--- config.mk ---
export PLATFORM = ihp-sg13g2
export DESIGN_NAME = r22sdf_frame_ctrl
export DESIGN_NICKNAME = d
export VERILOG_FILES = /design/src/rtl/r22sdf_frame_ctrl.sv
export SDC_FILE = /design/constraint.sdc
export NUM_CORES = 1
export LEC_CHECK = 0
export BUFFER_PORTS_ARGS = -buffer_cell sg13g2_buf_2
export CAP_MARGIN = 10
export CORE_ASPECT_RATIO = 0.5
export CORE_MARGIN = 25
export CORE_UTILIZATION = 45
export CTS_BUF_LIST = sg13g2_buf_8
export CTS_CLUSTER_DIAMETER = 100
export CTS_CLUSTER_SIZE = 5
export DETAILED_ROUTE_END_ITERATION = 10
export GPL_TIMING_DRIVEN = 0
export PLACE_DENSITY = 0.69
export SYNTH_ARGS = -nofsm -noshare
export SYNTH_HDL_FRONTEND = slang
export SYNTH_SLANG_ARGS = --single-unit
--- constraint.sdc ---
create_clock -name sys_clk -period 3.5 [get_ports sys_clk]
set_input_delay 0.7 -clock sys_clk [delete_from_list [all_inputs] [get_ports sys_clk]]
set_output_delay 0.7 -clock sys_clk [all_outputs]
set_load 0.005 [all_outputs]
--- src/rtl/r22sdf_frame_ctrl.sv ---
// r22sdf_frame_ctrl
//   Frame sequencer for an enable-gated R22SDF FFT pipeline. Upstream samples
//   enter through a valid/ready handshake. Each accepted sample pulses the
//   pipeline's global enable (core_en), and only while the twiddle CORDICs
//   report ready. Samples are counted into frames of FFT_LEN. After the last
//   frame the controller flushes the pipeline by itself. Pipeline output is
//   tagged with valid/sop/eop and with the natural-order bin index of each
//   bit-reversed result.
//
// Handshake: a sample transfers on every rising sys_clk edge where
//   in_valid & in_ready. in_ready depends only on state, cordic_rdy and
//   abort, never on in_valid.
//
// Ports
//   sys_clk, sys_nrst    clock, asynchronous active-low reset
//   abort                synchronous soft clear (keeps the CORDIC wait)
//   cordic_rdy           AND of all twiddle generator ready flags
//   in_valid / in_ready  upstream sample handshake
//   core_en              global pipeline enable (combinational)
//   out_valid/sop/eop    tags for pipeline dout sampled at the same edge
//   out_idx              natural-order bin index of the current output
//   frame_done           completed output frames, wraps at 16 bits
//   busy                 controller is in RUN or FLUSH
//   dbg_state, dbg_pend  FSM state and in-flight sample count, for observation
module r22sdf_frame_ctrl #(
  parameter int FFT_LEN    = 1024,
  parameter int PIPE_LAT   = 1100,
  parameter int FLUSH_WAIT = 16,
  localparam int IW = $clog2(FFT_LEN),
  localparam int CW = $clog2(PIPE_LAT + 1)
) (
  input  logic          sys_clk,
  input  logic          sys_nrst,
  input  logic          abort,
  input  logic          cordic_rdy,
  input  logic          in_valid,
  output logic          in_ready,
  output logic          core_en,
  output logic          out_valid,
  output logic          out_sop,
  output logic          out_eop,
  output logic [IW-1:0] out_idx,
  output logic [15:0]   frame_done,
  output logic          busy,
  output logic [1:0]    dbg_state,
  output logic [CW-1:0] dbg_pend
);

  typedef enum logic [1:0] {
    WAIT_RDY = 2'd0,
    IDLE     = 2'd1,
    RUN      = 2'd2,
    FLUSH    = 2'd3
  } state_t;

  state_t        state;
  logic [IW-1:0] in_cnt;
  logic [IW-1:0] out_cnt;
  logic [CW-1:0] en_cnt;
  logic [CW-1:0] pend;
  logic [7:0]    idle_cnt;
  logic [IW-1:0] out_cnt_rev;
  logic          accept;
  logic          idle_done;

  // abort masks the handshake in its own cycle. Otherwise a sample could be
  // accepted and then thrown away by the clear.
  assign in_ready  = cordic_rdy & ~abort & ((state == IDLE) | (state == RUN));
  assign accept    = in_valid & in_ready;
  assign core_en   = cordic_rdy & ~abort & (accept | (state == FLUSH));

  // A result is real once the pipeline has been primed PIPE_LAT times since
  // it last held only bubbles, and a real sample is still inside.
  assign out_valid = core_en & (en_cnt >= CW'(PIPE_LAT)) & (pend != '0);
  assign out_sop   = out_valid & (out_cnt == '0);
  assign out_eop   = out_valid & (out_cnt == IW'(FFT_LEN - 1));
  assign out_idx   = out_valid ? out_cnt_rev : '0;

  // WAIT_RDY counts as not busy, which keeps busy low out of reset.
  assign busy      = (state == RUN) | (state == FLUSH);
  assign dbg_state = state;
  assign dbg_pend  = pend;
  assign idle_done = (idle_cnt == 8'(FLUSH_WAIT - 1));

  always_comb begin
    out_cnt_rev = '0;
    for (int i = 0; i < IW; i++) out_cnt_rev[i] = out_cnt[IW-1-i];
  end

  always_ff @(posedge sys_clk or negedge sys_nrst) begin
    if (!sys_nrst) begin
      state      <= WAIT_RDY;
      in_cnt     <= '0;
      out_cnt    <= '0;
      en_cnt     <= '0;
      pend       <= '0;
      idle_cnt   <= '0;
      frame_done <= '0;
    end else if (abort) begin
      // Restarting en_cnt means stale pipeline contents are never tagged.
      state      <= cordic_rdy ? IDLE : WAIT_RDY;
      in_cnt     <= '0;
      out_cnt    <= '0;
      en_cnt     <= '0;
      pend       <= '0;
      idle_cnt   <= '0;
      frame_done <= '0;
    end else begin
      if (core_en) begin
        if (accept) in_cnt <= in_cnt + 1'b1;
        if (en_cnt != CW'(PIPE_LAT)) en_cnt <= en_cnt + 1'b1;
        case ({accept, out_valid})
          2'b10:   pend <= pend + 1'b1;
          2'b01:   pend <= pend - 1'b1;
          default: pend <= pend;
        endcase
        if (out_valid) begin
          out_cnt <= out_cnt + 1'b1;
          if (out_eop) frame_done <= frame_done + 16'd1;
        end
      end

      case (state)
        WAIT_RDY: if (cordic_rdy) state <= IDLE;
        IDLE:     if (accept) state <= RUN;
        RUN: begin
          // Idle time is counted only at a frame boundary. A partial frame
          // waits for more samples indefinitely.
          if (cordic_rdy) begin
            if (accept || (in_cnt != '0)) begin
              idle_cnt <= '0;
            end else if (idle_done) begin
              idle_cnt <= '0;
              state    <= FLUSH;
            end else begin
              idle_cnt <= idle_cnt + 8'd1;
            end
          end
        end
        FLUSH: begin
          // Leave as the last real sample exits. The pipeline then holds only
          // bubbles, so priming restarts for the next frame.
          if (cordic_rdy && ((pend == '0) || (out_valid && (pend == CW'(1))))) begin
            state  <= IDLE;
            en_cnt <= '0;
          end
        end
        default: state <= WAIT_RDY;
      endcase
    end
  end

endmodule

==> summary by stage, run 1 <==
Outcome
The run finished, with violations left. The checks that failed: fanout limit.

Worst hold path
Along the worst hold path, the cell count comes to 1. The path class of the tightest hold or removal check is reg -> reg. The startpoint identified for the worst hold timing path is idle_cnt[5].

Worst setup path
The launch point of the worst path is abort. The data required time of the critical path is approximately 2.8 ns. In this run the worst path has a maximum fanout of 8.

For the worst flop-to-flop path, the logic depth is 12. The startpoint identified for the worst register-to-register timing path is dbg_pend[1]. The type of destination of the critical path is an output pin. STA classifies the critical path startpoint as a primary input. Data on the critical path arrives at its endpoint at ~2.5 ns. The start-to-end type of the worst setup path is in -> out.

CTS
Once the clock tree was built, the setup fixing pass inserted 0 buffers. The buffer levels on the longest clock path is 2. The TritonCTS buffer count is 17. The sink count of the clock tree is 68. After clock tree synthesis, the clock-pin slew on the worst setup and hold paths is roughly 0.03 ns. The count of hold buffers inserted by post-cts repair is 0. TritonCTS built the clock tree. The clock tree root driver cell is buf_8. The post-cts repair resize count is 0.

The clock reaches the later pin of the worst-skew pair after around 0.23 ns. The count of H-tree levels built during CTS is 4.

Final layout
The area occupied by registers is 3330 sq um. Summing all multi-input logic gate instances after layout gives 3400 sq um. Fill cells in the final layout number about 870. The final design instance area without fill is 8360 sq um.

After the last flow step, the layout net total stands at roughly 550. In the layout the commonest cells are 68 x dfrbpq_1, 53 x nor2_1, 53 x buf_2. The fraction of layout cells with a size suffix above 1 is 0.167.

The growth of design area from synthesis to finish is 14.9%. The repair_antennas step left the layout with diodes totalling 0. Measured on the finished design, the core utilization comes to 0.537. Leaving out fill and tap cells, the most frequent cell in the layout is dfrbpq_1.

Drt
After detailed routing, the total wire length is 13700 microns. The detailed-route via count is 3373. The number of search-and-repair iterations in the first detailed-routing pass is 4. Dividing the detail-routed wire length by the instance count gives between 20 and 25 microns. The number of antenna-violating nets in the routed design is 0. The starting DRC count in detailed routing is ~240. The average via count per standard cell is between 6 and 7. The number of remaining DRC errors is 0.

Logic synthesis
The main combinational cell family by area after synthesis is simple AND/OR/NAND/NOR gates. The synthesized-area fraction occupied by and/or/nand/nor cells is 0.289. After technology mapping, the gate count stands at about 460.

The area of the mapped netlist is approximately 7300 sq um. The total of warnings raised by yosys is 1. The xor/xnor cell area share of the yosys netlist is 0.0718. The complex-gate fraction of the synthesized area was 0.0937.

Synthesis produced a netlist with a net count of between 400 and 500. The flop and latch count out of synthesis is 68. The post-synthesis average cell area is around 16 sq um. For this run, the register share of the synthesized area comes to 0.458. The share of cell area taken by muxes after synthesis is 0.0125.

The distinct cell type count after synthesis is 34.

Power
The peak ir drop on the vdd network is about 2400 uV. Power spread over the standard cell area amounts to between 200 and 250 nW/um^2. In this run the static leakage power is ~500 nW.

Floorplanning
The floorplan step defined a die boundary enclosing ~32000 sq um. In this run the standard cell core region covers 15600 sq um. The height of the die is ~140 microns. The number of cell rows is 23. For this configuration, the core starts out at a cell density of 0.468.

The die is 230 microns wide. During I/O placement, the number of pins put on the boundary was 50. The flow inserted 0 tap cells.

Timing
The number of endpoints failing setup at the final stage is 0. The clock skew is 0.00271 ns. The max-fanout violation count came to 1. The number of hold violations in the final report is 0. The fmax is around 310 MHz. The slew of the pin with the lowest slew margin is 0.375 ns. Subtracting the final worst setup slack from the clock period gives about 3.2 ns.

Setup repair after global routing left no endpoint under its margin. The max-slew violation total from the final report is 0. Across all hold checks on the routed design, the worst slack comes to roughly 0.31 ns. Headroom to the max-slew limit came out at 0.851.

In the final timing run, aggregate negative setup slack is 0 ns. The period utilization is 0.908.

Global routing
The sum of overflow across all layers after global routing is 0. Entering global routing, the biggest net connects 17 pins. The total routing usage reported by global routing is 0.0590.

The number of global-route vias before repair was 3458. The first global-routing pass estimated 22000 microns of wire. The initial antenna violation count is 0.

Placement
During placement, the flow inserted port buffers numbering 47. Detailed placement ended at an HPWL of ~10000 microns. At the end of routability-driven placement, the weighted congestion stood at between 0.4 and 0.5. The placed instances occupy a cell area of slightly below 8000 sq um.

Run
Across the run, the number of max-cap violations was 0.
-- area by class of cell --
type / count / area share
Multi-Input combinational cell: 338 / 0.406
Sequential cell: 68 / 0.398
Timing Repair Buffer: 73 / 0.0736
Buffer: 33 / 0.0555
Clock buffer: 17 / 0.0479
Inverter: 16 / 0.0104
Clock inverter: 12 / 0.00781
-- cell families after synthesis --
kind of cell	Yosys count
AND/OR/NAND/NOR	227
AO/OA/AOI/OAI	70
flip-flops	68
buffers and inverters	49
XOR/XNOR	36
multiplexers	5
-- routing by layer --
metal	up-vias	GRT usage	wire length, microns
Metal4	0	0	177
Metal1	1810	-	-
Metal2	1520	0.144	7350
Metal3	43	0.0970	6170
Metal5	-	0	0
-- flip-flops by register name, indices dropped and copies added, names as in the netlist --
| name | count |
|---|---|
| out_cnt | 10 |
| dbg_pend | 11 |
| frame_done | 16 |
| dbg_state | 2 |
| in_cnt | 10 |
| en_cnt | 11 |
| idle_cnt | 8 |
-- critical path, stage by stage --
cell,delay [ns]
buf_4,0.08
nand2b_1,0.12
a21o_1,0.14
buf_8,0.09
a221oi_1,0.10
buf_4,0.17
buf_8,0.09
buf_1,0.18
buf_4,0.16
buf_1,0.18
buf_2,0.14
buf_1,0.14
and2_1,0.12
buf_2,0.08
-- cell usage after synthesis (all sizes together) --
master   n  share of area
nand2b   8          0.010
a22oi    1         0.0015
nand2   36          0.036
nand3b   2         0.0035
nor2    53          0.053
xor2    22          0.044
a21oi   27          0.035
a21o     5         0.0087
mux2     5          0.012
or4      4         0.0082
nand3   26          0.032
nor2b    6         0.0075
and2    21          0.026
buf     33          0.064
and4     6          0.012
o21ai   34          0.042
nor3    12          0.016
nor4     9          0.015
nand4   18          0.027
or3     14          0.024
or2      6         0.0077
a221oi   3         0.0060
inv     16          0.012
xnor2   14          0.028
and3     6          0.010
dfrbpq  68           0.46
-- path summary, 6_finish.rpt --
check	endpoint	slack (ns)
worst min-delay path	idle_cnt[5]	0.31
max in group asynchronous	idle_cnt[6]	2.07
worst min register to register	idle_cnt[5]	0.31
worst max-delay path	out_idx[4]	0.32
min in group asynchronous	frame_done[8]	1.03
worst max register to register	out_cnt[4]	1.59
-- through the flow --
stage | worst slack [ns] | std cells | power, mW
after floorplan | 1.09 | 455 | 1.14
after global placement | 0.882 | 502 | 1.17
after detailed placement | 0.318 | 528 | 1.18
after CTS | 0.295 | 557 | 1.77
after global routing | 0.147 | 557 | 1.81
final | 0.324 | 557 | 1.76
-- power breakdown --
group	switching (mW)	internal, mW	total (mW)
Sequential	0.00722	1.07	1.07
Clock	0.229	0.363	0.592
Combinational	0.0555	0.0375	0.0930
Total	0.291	1.47	1.76
No activity file was read; power rests on OpenSTA's default activity.
==> run 2: changes to the inputs <==
Settings changed: BUFFER_PORTS_ARGS -buffer_cell sg13g2_buf_2 to -buffer_cell sg13g2_buf_4.
==> run 2 against run 1 <==
The flow still finishes with violations (fanout limit). Count of clock-buffer cells in the layout unchanged. Power increased by 0.18%. Via count increased by 0.68%. Combinational power increased by 4.3%. Sequential cell count unchanged. Wire length decreased by 0.18%. Critical path type unchanged.
==> summary by stage, run 2 (same netlist as run 1, synthesis figures left out) <==
Global routing
The initial antenna violation count came to 0 (unchanged). The number of global-route vias before repair is 3561 (+3.0%). The pin count of the biggest net entering global routing is 17 (unchanged).

The total routing usage reported by global routing is 0.0603 (+0.00121). The wire length of the first global-routing pass is 22600 microns (+2.6%). The sum of overflow across all layers after global routing is 0 (unchanged).

Timing
The post-layout worst setup margin is 0.317 ns (-0.00692 ns). The final-layout setup total negative slack is 0 ns (unchanged). The clock skew was 0.00325 ns (+0.000541 ns). The period utilization is 0.910 (+0.00198). The number of hold violations in the final report came to 0 (unchanged). Setup repair after global routing left no endpoint under its margin.

The slew of the pin with the lowest slew margin is 0.378 ns (+0.00365 ns). The fmax is 314 MHz (-0.22%). The max-fanout violation count came to 1 (unchanged). The number of endpoints failing setup at the final stage is 0 (unchanged). The tightest slew margin relative to the limit is 0.849 (-0.00145).

The max-slew violation total from the final report is 0 (unchanged). The final critical delay including setup and external delays is 3.18 ns (+0.00692 ns).

Placement
The instance area after placement was 8150 sq um (+3.2%). The worst-case setup slack after placement is 0.319 ns (+0.000616 ns). The post-DP HPWL came to 10500 microns (+0.72%). The final weighted congestion in routability-driven placement is 0.456 (+0.29%). The number of I/O port buffers is 47 (unchanged).

CTS
The buffer levels on the longest clock path is 2 (unchanged). The sink count of the clock tree is 68 (unchanged). The count of hold buffers inserted by post-cts repair came to 0 (unchanged).

The TritonCTS buffer count is 17 (unchanged). The CTS tree is built. The clock latency of the later-clocked register in the worst-skew pair was 0.23 ns (about the same). The tree is rooted in a buf_8. The count of H-tree levels built during CTS is 4 (unchanged). The post-cts repair resize count came to 0 (unchanged). The register clock-pin slew on the reported worst setup and hold paths is 0.03 ns (about the same). The post-CTS repair timing setup buffer count is 0 (unchanged).

Drt
The number of antenna-violating nets in the routed design is 0 (unchanged). The number of remaining DRC errors is 0 (unchanged). The detailed-route via count came to 3396 (+0.68%).

The final routed wirelength across all metal layers came to 13700 microns (-0.18%). The starting DRC count in detailed routing came to 220 (-8.7%). The number of search-and-repair iterations in the first detailed-routing pass is 4 (unchanged). The average via count per standard cell is 6.10 (+0.68%). The average wire per standard cell is 24.6 microns (-0.18%).

Worst setup path
The internal reg-to-reg setup slack came to 1.57 ns (-0.02 ns). The data arrival time of the critical path is 2.48 ns (about the same). The data required time of the critical path is 2.80 ns (about the same). STA classifies the critical path startpoint as a primary input. The worst reg-to-reg path cell count came to 12 (unchanged).

The worst register-to-register path ends at frame_done[0]. The startpoint of the most critical register-to-register path is dbg_pend[1]. The worst setup path is captured at an output pin. The start-to-end type of the worst setup path is in -> out. The maximum fanout count along the critical path is 8 (unchanged).

Final layout
Relative to the synthesized area, the layout overhead comes to 18.4%. The final cell utilization of the core is 0.554 (+0.0164). The register name with the most flops is frame_done.

The final net count is 552 (unchanged). The number of flip-flops under the largest register name came to 16 (unchanged). The final design instance area without fill was 8620 sq um (+3.1%). Leaving out fill and tap cells, the most frequent cell in the layout is dfrbpq_1.

In the layout the commonest cells are 68 x dfrbpq_1, 54 x buf_4, 53 x nor2_1. The fraction of layout cells with a size suffix above 1 came to 0.167 (unchanged). The count of antenna diodes in the layout came to 0 (unchanged).

Outcome
The flow ran to the end, but the final reports show violations. The checks that failed: fanout limit.

Floorplanning
The count of pins on the block boundary is 50 (unchanged). The starting density of the core is 0.468 (unchanged). The height of the die is 140 microns (unchanged). The area of the core is 15600 sq um (unchanged). The number of cell rows is 23 (unchanged). The area of the die is 32200 sq um (unchanged).

The number of well taps is 0 (unchanged). The width of the die is 230 microns (unchanged).

Power
The power per cell area is 204 nW/um^2 (-2.8%). The peak ir drop on the vdd network was 3970 uV (+63%). The leakage dissipation is 487 nW (-1.7%).

Worst hold path
The hold path depth is 1 (unchanged). The path with the worst hold slack has its endpoint at idle_cnt[5]. The startpoint of the lowest-slack hold path is idle_cnt[5]. The path class of the tightest hold or removal check is reg -> reg.

Run
The max-cap check violation count came to 0 (unchanged).
[run 2: cell types whose count changed in the layout (fill, tap and decap cells not counted)]
cell / change
buf_2: -47
buf_4: +47
[run 2: worst max-delay path by stage]
stage	start	end	depth (start not counted)
floorplan	abort	out_idx[0]	10
global placement	abort	out_idx[6]	11
detailed placement	abort	out_idx[6]	14
CTS	abort	out_idx[6]	14
global route	abort	out_idx[6]	14
finish	abort	out_idx[2]	14
[run 2: power breakdown]
part / internal (mW) / switching, mW / total [mW]
registers: 1.07 / 0.00719 / 1.07
clock network: 0.363 / 0.228 / 0.591
logic: 0.0411 / 0.0558 / 0.0970
[run 2: metrics by stage]
stage	cells	hold slack, ns	total power, mW
after floorplan	455	0.280	1.14
after global placement	502	0.298	1.17
after detailed placement	528	0.310	1.18
after CTS	557	0.315	1.77
after global routing	557	0.342	1.82
final	557	0.311	1.76
[run 2: area by class of cell]
class | count | area (sq um)
plain buffers | 33 | 464
multi-input cells | 338 | 3400
repair buffers | 73 | 871
clock inverters | 12 | 65.3
flip-flops and latches | 68 | 3330
clock buffers | 17 | 401
inverters | 16 | 87.1
fillers | 867 | 6950
[run 2: layer usage]
| layer | GRT usage | vias up | routed length [microns] |
|---|---|---|---|
| Metal5 | 0 | - | 6 |
| Metal2 | 0.147 | 1540 | 7350 |
| Metal1 | - | 1809 | - |
| Metal4 | 0 | 2 | 193 |
| Metal3 | 0.0987 | 45 | 6140 |
[run 2: critical path, cell delays in order]
cell and delay, ns:
buf_4 0.08, nand2b_1 0.12, a21o_1 0.14, buf_8 0.09
a221oi_1 0.10, buf_4 0.17, buf_8 0.09, buf_1 0.17
buf_4 0.16, buf_1 0.18, buf_2 0.13, buf_1 0.14
and2_1 0.12, buf_4 0.09
